`config.mk`:
```
export PLATFORM = ihp-sg13g2
export DESIGN_NAME = fifo_wr_arbiter
export DESIGN_NICKNAME = d
export VERILOG_FILES = /design/src/rtl/fifo_wr_arbiter.sv
export SDC_FILE = /design/constraint.sdc
export NUM_CORES = 1
export LEC_CHECK = 0
export BUFFER_PORTS_ARGS = -buffer_cell sg13g2_buf_2
export CORE_MARGIN = 20
export CORE_UTILIZATION = 44
export DETAILED_ROUTE_END_ITERATION = 8
export GPL_TIMING_DRIVEN = 0
export PLACE_DENSITY_LB_ADDON = 0.05
export SYNTH_ARGS = -nofsm -noshare
export SYNTH_HDL_FRONTEND = slang
export SYNTH_SLANG_ARGS = --single-unit
```
`constraint.sdc`:
```
create_clock -name clk -period 1.95 [get_ports clk]
set_clock_uncertainty 0.05 [all_clocks]
set_input_delay 0.195 -clock clk [delete_from_list [all_inputs] [get_ports clk]]
set_output_delay 0.195 -clock clk [all_outputs]
set_load 0.1 [all_outputs]
```
`src/rtl/fifo_wr_arbiter.sv`:
```
//------------------------------------------------------------------------------
// fifo_wr_arbiter
//
// Purpose:
//   Shares the single write port of the FIFO between NREQ producers using a
//   round-robin arbiter. The current owner keeps the port for at most BURST
//   words while others are waiting. A FIFO-full condition stalls the owner
//   without revoking its grant. Write enable and data go straight to the FIFO.
//
// Ports:
//   clk          system clock, rising edge
//   rst          asynchronous, active-high reset
//   req_valid    per-requester valid
//   req_data     per-requester data, lane i at [i*WIDTH +: WIDTH]
//   req_ready    per-requester ready (one-hot or zero)
//   fifo_full    FIFO full flag
//   fifo_wr_en   FIFO write strobe
//   fifo_wdata   FIFO write data (owner lane in GRANT, 0 otherwise)
//   grant_valid  a grant is currently held
//   grant_id     current owner (0 when no grant)
//   xfer_count   running count of words written, wraps at 2^16
//------------------------------------------------------------------------------
module fifo_wr_arbiter #(
    parameter int NREQ  = 2,
    parameter int WIDTH = 4,
    parameter int BURST = 4
) (
    input  logic                      clk,
    input  logic                      rst,
    input  logic [NREQ-1:0]           req_valid,
    input  logic [NREQ*WIDTH-1:0]     req_data,
    output logic [NREQ-1:0]           req_ready,
    input  logic                      fifo_full,
    output logic                      fifo_wr_en,
    output logic [WIDTH-1:0]          fifo_wdata,
    output logic                      grant_valid,
    output logic [$clog2(NREQ)-1:0]   grant_id,
    output logic [15:0]               xfer_count
);

    localparam int IDW = $clog2(NREQ);
    localparam int BCW = (BURST > 1) ? $clog2(BURST) : 1;
    localparam logic [BCW-1:0] BURST_LAST = BCW'(BURST - 1);

    localparam logic [0:0] S_IDLE  = 1'b0;
    localparam logic [0:0] S_GRANT = 1'b1;

    logic [0:0]     state;
    logic [IDW-1:0] owner;
    logic [IDW-1:0] last;
    logic [BCW-1:0] burst_cnt;
    logic [15:0]    count_q;

    logic           in_grant;
    logic           owner_valid;
    logic           xfer;
    logic           rel;
    logic [IDW-1:0] base;
    logic [IDW-1:0] pick;
    logic           pick_found;

    assign in_grant    = (state == S_GRANT);
    assign owner_valid = req_valid[owner];
    assign xfer        = in_grant && owner_valid && !fifo_full;

    // A grant ends when the owner goes quiet or has just written its last
    // allowed word of the burst.
    assign rel = in_grant && (!owner_valid || (xfer && (burst_cnt == BURST_LAST)));

    // Round-robin search starting just after the base index. While granted,
    // the base is the owner itself, so the owner is checked last and only
    // re-wins when nobody else is asking. Iterating from the farthest
    // candidate toward the nearest lets the nearest valid one overwrite.
    always_comb begin
        base       = in_grant ? owner : last;
        pick       = '0;
        pick_found = 1'b0;
        for (int k = NREQ; k >= 1; k--) begin
            if (req_valid[(int'(base) + k) % NREQ]) begin
                pick       = IDW'((int'(base) + k) % NREQ);
                pick_found = 1'b1;
            end
        end
    end

    // Only the owner sees ready, and only while the FIFO can take a word.
    always_comb begin
        req_ready = '0;
        for (int i = 0; i < NREQ; i++) begin
            req_ready[i] = in_grant && !fifo_full && (int'(owner) == i);
        end
    end

    assign fifo_wr_en  = xfer;
    assign fifo_wdata  = in_grant ? req_data[int'(owner)*WIDTH +: WIDTH] : '0;
    assign grant_valid = in_grant;
    assign grant_id    = owner;
    assign xfer_count  = count_q;

    // Grant state machine. On release with another winner the new owner is
    // installed directly in GRANT, so there is no idle cycle between owners.
    always_ff @(posedge clk or posedge rst) begin
        if (rst) begin
            state     <= S_IDLE;
            owner     <= '0;
            last      <= IDW'(NREQ - 1);
            burst_cnt <= '0;
            count_q   <= '0;
        end else begin
            if (xfer) begin
                count_q <= count_q + 16'd1;
            end
            case (state)
                S_IDLE: begin
                    if (pick_found) begin
                        state     <= S_GRANT;
                        owner     <= pick;
                        last      <= pick;
                        burst_cnt <= '0;
                    end
                end
                S_GRANT: begin
                    if (rel) begin
                        if (pick_found) begin
                            owner     <= pick;
                            last      <= pick;
                            burst_cnt <= '0;
                        end else begin
                            state     <= S_IDLE;
                            owner     <= '0;
                            burst_cnt <= '0;
                        end
                    end else if (xfer) begin
                        burst_cnt <= burst_cnt + 1'b1;
                    end
                end
                default: begin
                    state <= S_IDLE;
                end
            endcase
        end
    end

endmodule
```
==> results of run 1 <==
[how the worst max path moves through the flow]
stage,to,slack (ns),cells after the start
after floorplan,req_ready[0],0.37,2
after global placement,fifo_wdata[3],0.86,4
after detailed placement,fifo_wdata[3],0.77,5
after CTS,fifo_wdata[3],0.52,5
after global routing,fifo_wdata[2],0.45,5
final,fifo_wdata[0],0.55,5
[registers in the layout, summed over array words and instances (netlist names)]
name	flops
last	1
grant_valid	1
xfer_count	16
burst_cnt	2
grant_id	1
[where the power goes]
group	switching (W)	internal (W)
logic	0.000290	0.0000935
clock network	0.0000951	0.0000559
registers	0.0000474	0.000662
[synth_stat cells]
library cell,number
a221oi_1,1
inv_1,1
nor2b_2,1
o21ai_1,4
xnor2_1,15
buf_8,1
and4_1,3
buf_2,2
nand2b_1,1
nand3b_1,2
nor2_1,3
a21oi_1,1
nand3_1,6
nand2_1,9
or2_1,2
and2_1,11
mux2_1,4
xor2_1,3
buf_1,2
a22oi_1,1
mux2_2,1
nand4_1,4
nor2b_1,3
and3_1,1
dfrbpq_1,21
and3_2,1
[cell type report]
class                   count  area share [%]
plain buffers               5            2.35
multi-input cells          77            36.4
inverters                   1           0.227
clock inverters             3           0.682
flip-flops and latches     21            43.0
repair buffers             42            15.5
clock buffers               5            1.89
[stage by stage]
step	power, W	util (%)	hold slack, ns
after global routing	0.00129	59.8	0.113
after detailed placement	0.00111	58.2	0.223
after CTS	0.00126	59.8	0.115
after global placement	0.00110	57.3	0.220
final	0.00124	59.8	0.120
after floorplan	0.00102	-	0.226
[cells by family (layout without fill, tap and decap cells)]
family                 Yosys count  after routing  share of synthesized area (%)
multiplexers                     5              5                           4.72
flip-flops                      21             21                           52.5
buffers and inverters            6             56                           3.15
AO/OA/AOI/OAI                    7              7                           3.61
AND/OR/NAND/NOR                 47             47                           22.8
XOR/XNOR                        18             18                           13.3
[worst reg2reg max path, delay by kind of cell (launching register included)]
kind	cells	stage delay [ns]
and+or+nand+nor	3	0.40
DFF	1	0.26
buffers and inverters	1	0.11
xor gates and xnor gates	1	0.11
[layer usage]
metal	vias up	wire length (µm)	global-route usage (%)
Metal3	2	1430	7.18
Metal5	-	0	0
Metal4	0	6	0
Metal1	466	-	-
Metal2	336	2330	13.3
==> flow_metrics.py, run 1 <==
metrics = {
    "finish": {
        "final_cell_mix": "44 x buf_2, 21 x dfrbpq_1, 15 x xnor2_1",
        "seq_area_um2": 1030,
        "stdcell_count": 154,
        "area_growth_pct": 22.1,
        "fillers": 234,
        "multiInputGateArea_um2": 871,
        "antenna_cells": 0,
        "final_nets": 166,
        "final_area_um2": 2400,
        "layout-drive-gt1-share_pct": 31.2,
        "final_common_cell": "buf_2",
    },
    "sta": {
        "setup_tns_ns": 0,
        "worst_slew_pin_slew_ns": 0.225,
        "slew_viol_final": 0,
        "min_period_ns": 1.40,
        "setup_viol": 0,
        "fmax_mhz": 712,
        "min_period_over_period_pct": 72.0,
        "rsz0062_at_grt": "false",
        "relSlewSlack_pct": 91.0,
        "hold_viol": 0,
        "setup_ws_ns": 0.545,
        "drv_fanout": 0,
    },
    "yosys": {
        "synth_top_area_share_pct": 52.5,
        "yosysSeqAreaShare_pct": 52.5,
        "ys_top_cells_by_area": "dfrbpq_1 52%, xnor2_1 11%, and2_1 5.1%",
        "synthCells": 104,
        "syn_area_um2": 1960,
        "synth_cell_types": 26,
        "syn_avg_cell_area_um2": 18.9,
        "synthesis.nets": 117,
        "synth.largest_area_cell": "dfrbpq_1",
        "synth-seq-cells": 21,
        "yosys_warnings": 1,
    },
    "drt": {
        "vias": 804,
        "first_pass_iters": 4,
        "first_iter_violations": 45,
        "drc": 0,
        "ant_nets": 0,
        "wl_per_cell_um": 24.4,
        "vias_per_cell": 5.22,
        "wirelength_um": 3760,
    },
    "global_routing": {
        "grt_pass1_wl_um": 5820,
        "antenna_found_initial": 0,
        "grt_max_degree": 9,
        "first_global_vias": 868,
        "overflow": 0,
        "grt_use_total_pct": 4.93,
    },
    "critical_path": {
        "cp_max_fo": 8,
        "path_class": "flop to primary output",
        "crit_arrival_ns": 1.16,
        "ff2ff_path_depth": 5,
        "crit_family": "buffers and inverters",
        "cp_cell_sequence": "buf_1 -> buf_1 -> mux2_1 -> and2_1 -> buf_2",
        "max_stage_delay_ns": 0.22,
        "worst_path_max_delay_cell": "dfrbpq_1",
        "worstSetupStartpoint": "grant_id",
        "required_ns": 1.70,
        "regToRegSetupSlack_ns": 0.90,
        "path_buf_inv": 3,
        "r2r-end": "xfer_count[15]",
        "reg2reg_from": "xfer_count[0]",
        "end_kind": "primary output",
        "crit_top_cell": "buf_1",
        "crit_path_start_kind": "flop",
    },
    "clocking": {
        "clk_latency_ns": 0.20,
        "cts_tree": "built",
        "cts_buffers": 5,
        "clockBufferDepth": 2,
        "postCtsSetupBuffers": 0,
        "clock-sinks": 21,
        "path_clk_slew_ns": 0.07,
        "cts_resized": 0,
        "ctsHoldBuffers": 0,
        "cts_root_buf": "buf_2",
        "h-tree-depth": 2,
    },
    "place": {
        "place_inst": 146,
        "dpl.hpwl_um": 3030,
        "io_buffers": 37,
        "gp_congestion": 0.504,
        "pre_cts_slack_ns": 0.773,
        "place_area_um2": 2330,
    },
    "hold_path": {
        "hp-class": "input port to flop",
        "hold_depth": 2,
        "hold_end": "last",
        "min_from": "req_valid[1]",
    },
    "die": {
        "die_area_um2": 11400,
        "die_w_um": 107,
        "taps": 0,
        "ios": 38,
        "rows": 16,
        "initial_core_util_pct": 49.0,
        "fp.dieH_um": 107,
        "core_um2": 4010,
    },
    "power": {
        "ir_worst_vdd_v": 0.0211,
        "p_per_area_nw_per_um2": 519,
        "p_leak_nw": 110,
    },
    "job": {
        "maxCapViolCount": 0,
    },
    "status": {
        "status": "completed",
    },
}
Note: power is estimated with default switching activity, not from simulation.
==> run 2, diff against run 1 <==
Clock period 1.95 ns to 1.35 ns, I/O delays scaled along.
==> flow_metrics.py, run 2 (synthesis gave the netlist of run 1 again) <==
metrics = {
    "clocking": {
        "h-tree-depth": 2,
        "cts_buffers": 5,
        "clockBufferDepth": 2,
        "postCtsSetupBuffers": 0,
        "cts_tree": "built",
        "clk_latency_ns": 0.20,
        "cts_resized": 1,
        "clock-sinks": 21,
        "cts_root_buf": "buf_2",
        "path_clk_slew_ns": 0.07,
        "ctsHoldBuffers": 0,
    },
    "power": {
        "p_leak_nw": 112,
        "finalPower_w": 0.00181,
        "ir_worst_vdd_v": 0.00708,
        "p_per_area_nw_per_um2": 748,
    },
    "critical_path": {
        "crit_family": "buffers and inverters",
        "path_class": "flop to primary output",
        "required_ns": 1.16,
        "end_kind": "primary output",
        "cp_cell_sequence": "buf_1 -> buf_2 -> mux2_1 -> and2_1 -> buf_4",
        "max_stage_delay_ns": 0.21,
        "crit_path_start_kind": "flop",
        "cp_max_fo": 8,
        "crit_arrival_ns": 1.08,
        "worst_path_max_delay_cell": "dfrbpq_2",
        "path_buf_inv": 3,
    },
    "global_routing": {
        "overflow": 0,
        "grt_pass1_wl_um": 6150,
        "grt_max_degree": 9,
        "antenna_found_initial": 0,
        "first_global_vias": 927,
        "grt_use_total_pct": 5.25,
    },
    "sta": {
        "hold_viol": 0,
        "min_period_ns": 1.26,
        "worst_slew_pin_slew_ns": 0.238,
        "slew_viol_final": 0,
        "setup_tns_ns": 0,
        "setup_ws_ns": 0.0863,
        "fin_hold_ws_ns": 0.0565,
        "fmax_mhz": 791,
        "min_period_over_period_pct": 93.6,
        "relSlewSlack_pct": 90.5,
        "drv_fanout": 0,
        "setup_viol": 0,
    },
    "drt": {
        "ant_nets": 0,
        "vias_per_cell": 5.71,
        "first_iter_violations": 49,
        "vias": 879,
        "wirelength_um": 3930,
        "drt-metal2-wl_um": 2330,
        "drc": 0,
        "routed-wl-metal4_um": 59,
        "first_pass_iters": 4,
        "route.metal3.wl_um": 1540,
        "wl_per_cell_um": 25.5,
    },
    "finish": {
        "final_cell_mix": "41 x buf_2, 19 x dfrbpq_1, 15 x xnor2_1",
        "seq_area_um2": 1030,
        "layout-drive-gt1-share_pct": 33.8,
        "fillers": 215,
        "final_nets": 166,
        "final_core_util_pct": 60.6,
        "multiInputGateArea_um2": 875,
        "final_common_cell": "buf_2",
        "area_growth_pct": 23.7,
        "antenna_cells": 0,
        "largest_reg_flops": 16,
    },
    "job": {
        "maxCapViolCount": 0,
    },
    "place": {
        "dpl.hpwl_um": 3090,
        "gp_congestion": 0.504,
        "pre_cts_slack_ns": 0.221,
        "io_buffers": 37,
    },
    "die": {
        "core_um2": 4010,
        "rows": 16,
        "die_w_um": 107,
        "taps": 0,
        "initial_core_util_pct": 49.0,
        "fp.dieH_um": 107,
        "die_area_um2": 11400,
        "ios": 38,
    },
    "hold_path": {
        "hp-class": "input port to flop",
    },
    "status": {
        "status": "completed",
    },
}
-- run 2: changes by cell type in the layout (fill, tap and decap cells not counted), moves of 2 or more --
cell	previous run	this run
dfrbpq_2	0	2
buf_4	0	4
dfrbpq_1	21	19
buf_2	44	41
-- run 2: worst register-to-register path, delay by kind of cell (launching register included) --
family | cells | stage delay, ns
simple gates | 3 | 0.41
xor+xnor | 1 | 0.12
flops | 1 | 0.26
buf+inv | 1 | 0.11
-- run 2: power breakdown --
group	total [W]	switching, W	internal (W)
logic	0.000567	0.000424	0.000143
clock network	0.000227	0.000146	0.0000810
registers	0.00102	0.0000644	0.000956
total	0.00181	0.000635	0.00118
-- run 2: layout make-up --
| class | instances | share of cell area [%] |
|---|---|---|
| Buffer | 5 | 2.32 |
| Clock buffer | 5 | 1.87 |
| Timing Repair Buffer | 42 | 16.3 |
| Inverter | 1 | 0.224 |
| Sequential cell | 21 | 42.6 |
| Clock inverter | 3 | 0.673 |
| Multi-Input combinational cell | 77 | 36.1 |
-- run 2: stage by stage --
| stage | area (µm²) | cells |
|---|---|---|
| after floorplan | 1970 | 104 |
| after global placement | 2300 | 141 |
| after detailed placement | 2340 | 146 |
| after CTS | 2400 | 154 |
| after global routing | 2430 | 154 |
| final | 2430 | 154 |
-- run 2: path summary, 6_finish.rpt --
path | start | end | slack [ns] | depth (start not counted)
worst max register to register | xfer_count[0] | xfer_count[15] | 0.29 | 5
max in group asynchronous | rst | xfer_count[11] | 0.65 | 4
min in group asynchronous | rst | xfer_count[6] | 0.30 | 3
worst min-delay path | req_valid[1] | last | 0.06 | 2
worst max-delay path | grant_id | fifo_wdata[3] | 0.09 | 5
worst min register to register | xfer_count[7] | xfer_count[7] | 0.25 | 1
-- run 2: per-layer routing --
layer	up-vias	share of wire, %	track usage [%]
Metal1	463	-	-
Metal4	0	1.5	0.174
Metal5	-	0	0
Metal3	8	39	7.21
Metal2	408	59	14.6
==> run 3, diff against run 2 <==
Settings changed: ABC_AREA from default to 1, TNS_END_PERCENT from default to 50.
==> flow_metrics.py, run 3 <==
metrics = {
    "critical_path": {
        "cp_cell_sequence": "nand2_2 -> nor2_2 -> nand4_1 -> nor3_2 -> nand3_1 -> nor3_2 -> nand3_1 -> nand2_1",
        "worst_path_max_delay_cell": "dfrbpq_2",
        "required_ns": 1.38,
        "max_stage_delay_ns": 0.21,
        "end_kind": "flop",
        "crit_path_start_kind": "flop",
        "cp_max_fo": 4,
        "crit_arrival_ns": 1.35,
        "path_class": "flop to flop",
    },
    "global_routing": {
        "first_global_vias": 919,
        "grt_max_degree": 9,
        "overflow": 0,
        "antenna_found_initial": 0,
        "grt_pass1_wl_um": 5730,
        "grt_use_total_pct": 4.80,
    },
    "sta": {
        "drv_fanout": 0,
        "fin_hold_ws_ns": 0.121,
        "fmax_mhz": 757,
        "worst_slew_pin_slew_ns": 0.235,
        "min_period_over_period_pct": 97.9,
        "setup_viol": 0,
        "slew_viol_final": 0,
        "setup_tns_ns": 0,
        "rsz0062_at_grt": "true",
        "min_period_ns": 1.32,
        "hold_viol": 0,
        "relSlewSlack_pct": 90.6,
        "setup_ws_ns": 0.0290,
    },
    "power": {
        "p_per_area_nw_per_um2": 924,
        "ir_worst_vdd_v": 0.00913,
        "finalPower_w": 0.00228,
        "swShare_pct": 41.3,
        "clockPowerShare_pct": 9.5,
        "p_leak_nw": 103,
        "power_switching_w": 0.000943,
        "internal-power_w": 0.00134,
        "combPwrFrac_pct": 42.8,
        "seqPwrFrac_pct": 47.7,
    },
    "yosys": {
        "synth.area.mux_share_pct": 0.974,
        "ys_top_cells_by_area": "dfrbpq_1 55%, xnor2_1 7.0%, nor2_1 6.2%",
        "synth.largest_area_cell": "dfrbpq_1",
        "synth_cell_types": 18,
        "synth_flop_cell": "dfrbpq_1",
        "synth_xor_xnor_area_share_pct": 10.1,
        "yosysSeqAreaShare_pct": 55.2,
        "synth-seq-cells": 21,
        "synth_top_area_share_pct": 55.2,
        "synth_commonest_cells": "21 x dfrbpq_1, 19 x inv_1, 16 x nor2_1",
        "yosysMostFrequentCell": "dfrbpq_1",
        "syn_area_um2": 1860,
        "yosys_warnings": 1,
        "synthCells": 114,
        "yosys.area_share.simple_pct": 21.7,
        "synthesis.nets": 127,
        "synth_comb_area_leader": "simple AND/OR/NAND/NOR gates",
        "synth-compound-area-share_pct": 5.84,
        "syn_avg_cell_area_um2": 16.3,
    },
    "job": {
        "maxCapViolCount": 0,
    },
    "finish": {
        "largest_reg_flops": 16,
        "antenna_cells": 0,
        "final_common_cell": "buf_2",
        "final_area_um2": 2470,
        "layout-drive-gt1-share_pct": 35.2,
        "final_nets": 194,
        "fillers": 210,
        "final_cell_mix": "41 x buf_2, 23 x buf_1, 21 x inv_1",
        "area_growth_pct": 32.6,
    },
    "drt": {
        "drc": 0,
        "wl_per_cell_um": 20.4,
        "first_pass_iters": 4,
        "vias": 912,
        "vias_per_cell": 5.01,
        "ant_nets": 0,
        "wirelength_um": 3710,
        "first_iter_violations": 65,
    },
    "die": {
        "taps": 0,
        "core_um2": 3920,
        "rows": 16,
        "fp.dieH_um": 105,
        "die_w_um": 105,
        "ios": 38,
        "initial_core_util_pct": 47.5,
        "die_area_um2": 11000,
    },
    "place": {
        "pre_cts_slack_ns": -0.0635,
        "place_area_um2": 2240,
        "dpl.hpwl_um": 2860,
        "io_buffers": 37,
        "gp_congestion": 0.498,
    },
    "status": {
        "status": "completed",
    },
    "clocking": {
        "h-tree-depth": 2,
        "ctsHoldBuffers": 0,
        "cts_tree": "built",
        "clk_latency_ns": 0.19,
        "clockBufferDepth": 2,
        "clock-sinks": 21,
        "path_clk_slew_ns": 0.07,
        "cts_buffers": 5,
        "cts_root_buf": "buf_2",
    },
    "hold_path": {
        "hp-class": "input port to flop",
    },
}
run 3: cell types whose count changed after synthesis, sizes merged, moves of 5 or more:
| cell | delta |
|---|---|
| nand2 | +8 |
| inv | +19 |
| nor2 | +15 |
| xnor2 | -6 |
| buf | -5 |
| and2 | -11 |
| a21oi | +6 |
run 3: final timing paths:
kind / from / end / slack (ns) / cells past startpoint
max in group asynchronous: rst / xfer_count[10] / 0.63 / 4
hold / removal: req_valid[0] / grant_valid / 0.12 / 3
min in group asynchronous: rst / xfer_count[5] / 0.31 / 3
setup reg to reg: xfer_count[1] / xfer_count[15] / 0.03 / 8
setup / recovery: xfer_count[1] / xfer_count[15] / 0.03 / 8
hold reg to reg: xfer_count[6] / xfer_count[6] / 0.24 / 1
run 3: critical path, delay by kind of cell, from the launching register on:
kind	cells	cell delay (ns)
and+or+nand+nor	8	0.95
DFF	1	0.21
run 3: cell families (layout without fill, tap and decap cells):
logic type / count (synthesis) / count (layout)
and+or+nand+nor: 47 / 47
DFF: 21 / 21
buffers and inverters: 20 / 88
xor gates and xnor gates: 13 / 13
AOI/OAI and AO/OA: 12 / 12
muxes: 1 / 1
run 3: layer usage:
layer   track usage, %  up-vias  wire (µm)
Metal5               0        -          0
Metal4               0        0         46
Metal3            6.90       18       1470
Metal2            13.1      393       2200
Metal1               -      501          -
run 3: layout make-up:
| class | instances | area [µm²] | share of cell area, % |
|---|---|---|---|
| Sequential cell | 21 | 1050 | 42.3 |
| Multi-Input combinational cell | 73 | 731 | 29.6 |
| Timing Repair Buffer | 60 | 517 | 20.9 |
| Inverter | 20 | 116 | 4.70 |
| Clock buffer | 5 | 45.4 | 1.84 |
| Clock inverter | 3 | 16.3 | 0.661 |
run 3: stage by stage:
| stage | util, % | std cells |
|---|---|---|
| finish | 63.1 | 182 |
| global route | 63.1 | 182 |
| CTS | 59.8 | 167 |
| detailed placement | 57.1 | 154 |
| global placement | 56.6 | 151 |
| floorplan | - | 114 |
run 3: power groups by stage:
stage	Clock [W]	Combinational (W)	Sequential, W
4_1_cts	0.000219	0.000899	0.00111
6_report	0.000217	0.000977	0.00109
5_1_grt	0.000244	0.00104	0.00110
3_5_place_dp	0	0.000887	0.00112
2_1_floorplan	0	0.000397	0.00143
3_3_place_gp	0	0.000878	0.00112
run 3: timing repair:
action | 4_1_cts | 5_1_grt
pin swaps | 1 | 12
hold endpoints to repair | 0 | 0
resized for setup | 1 | 3
setup buffers | 5 | 15
setup endpoints to repair | 5 | 8
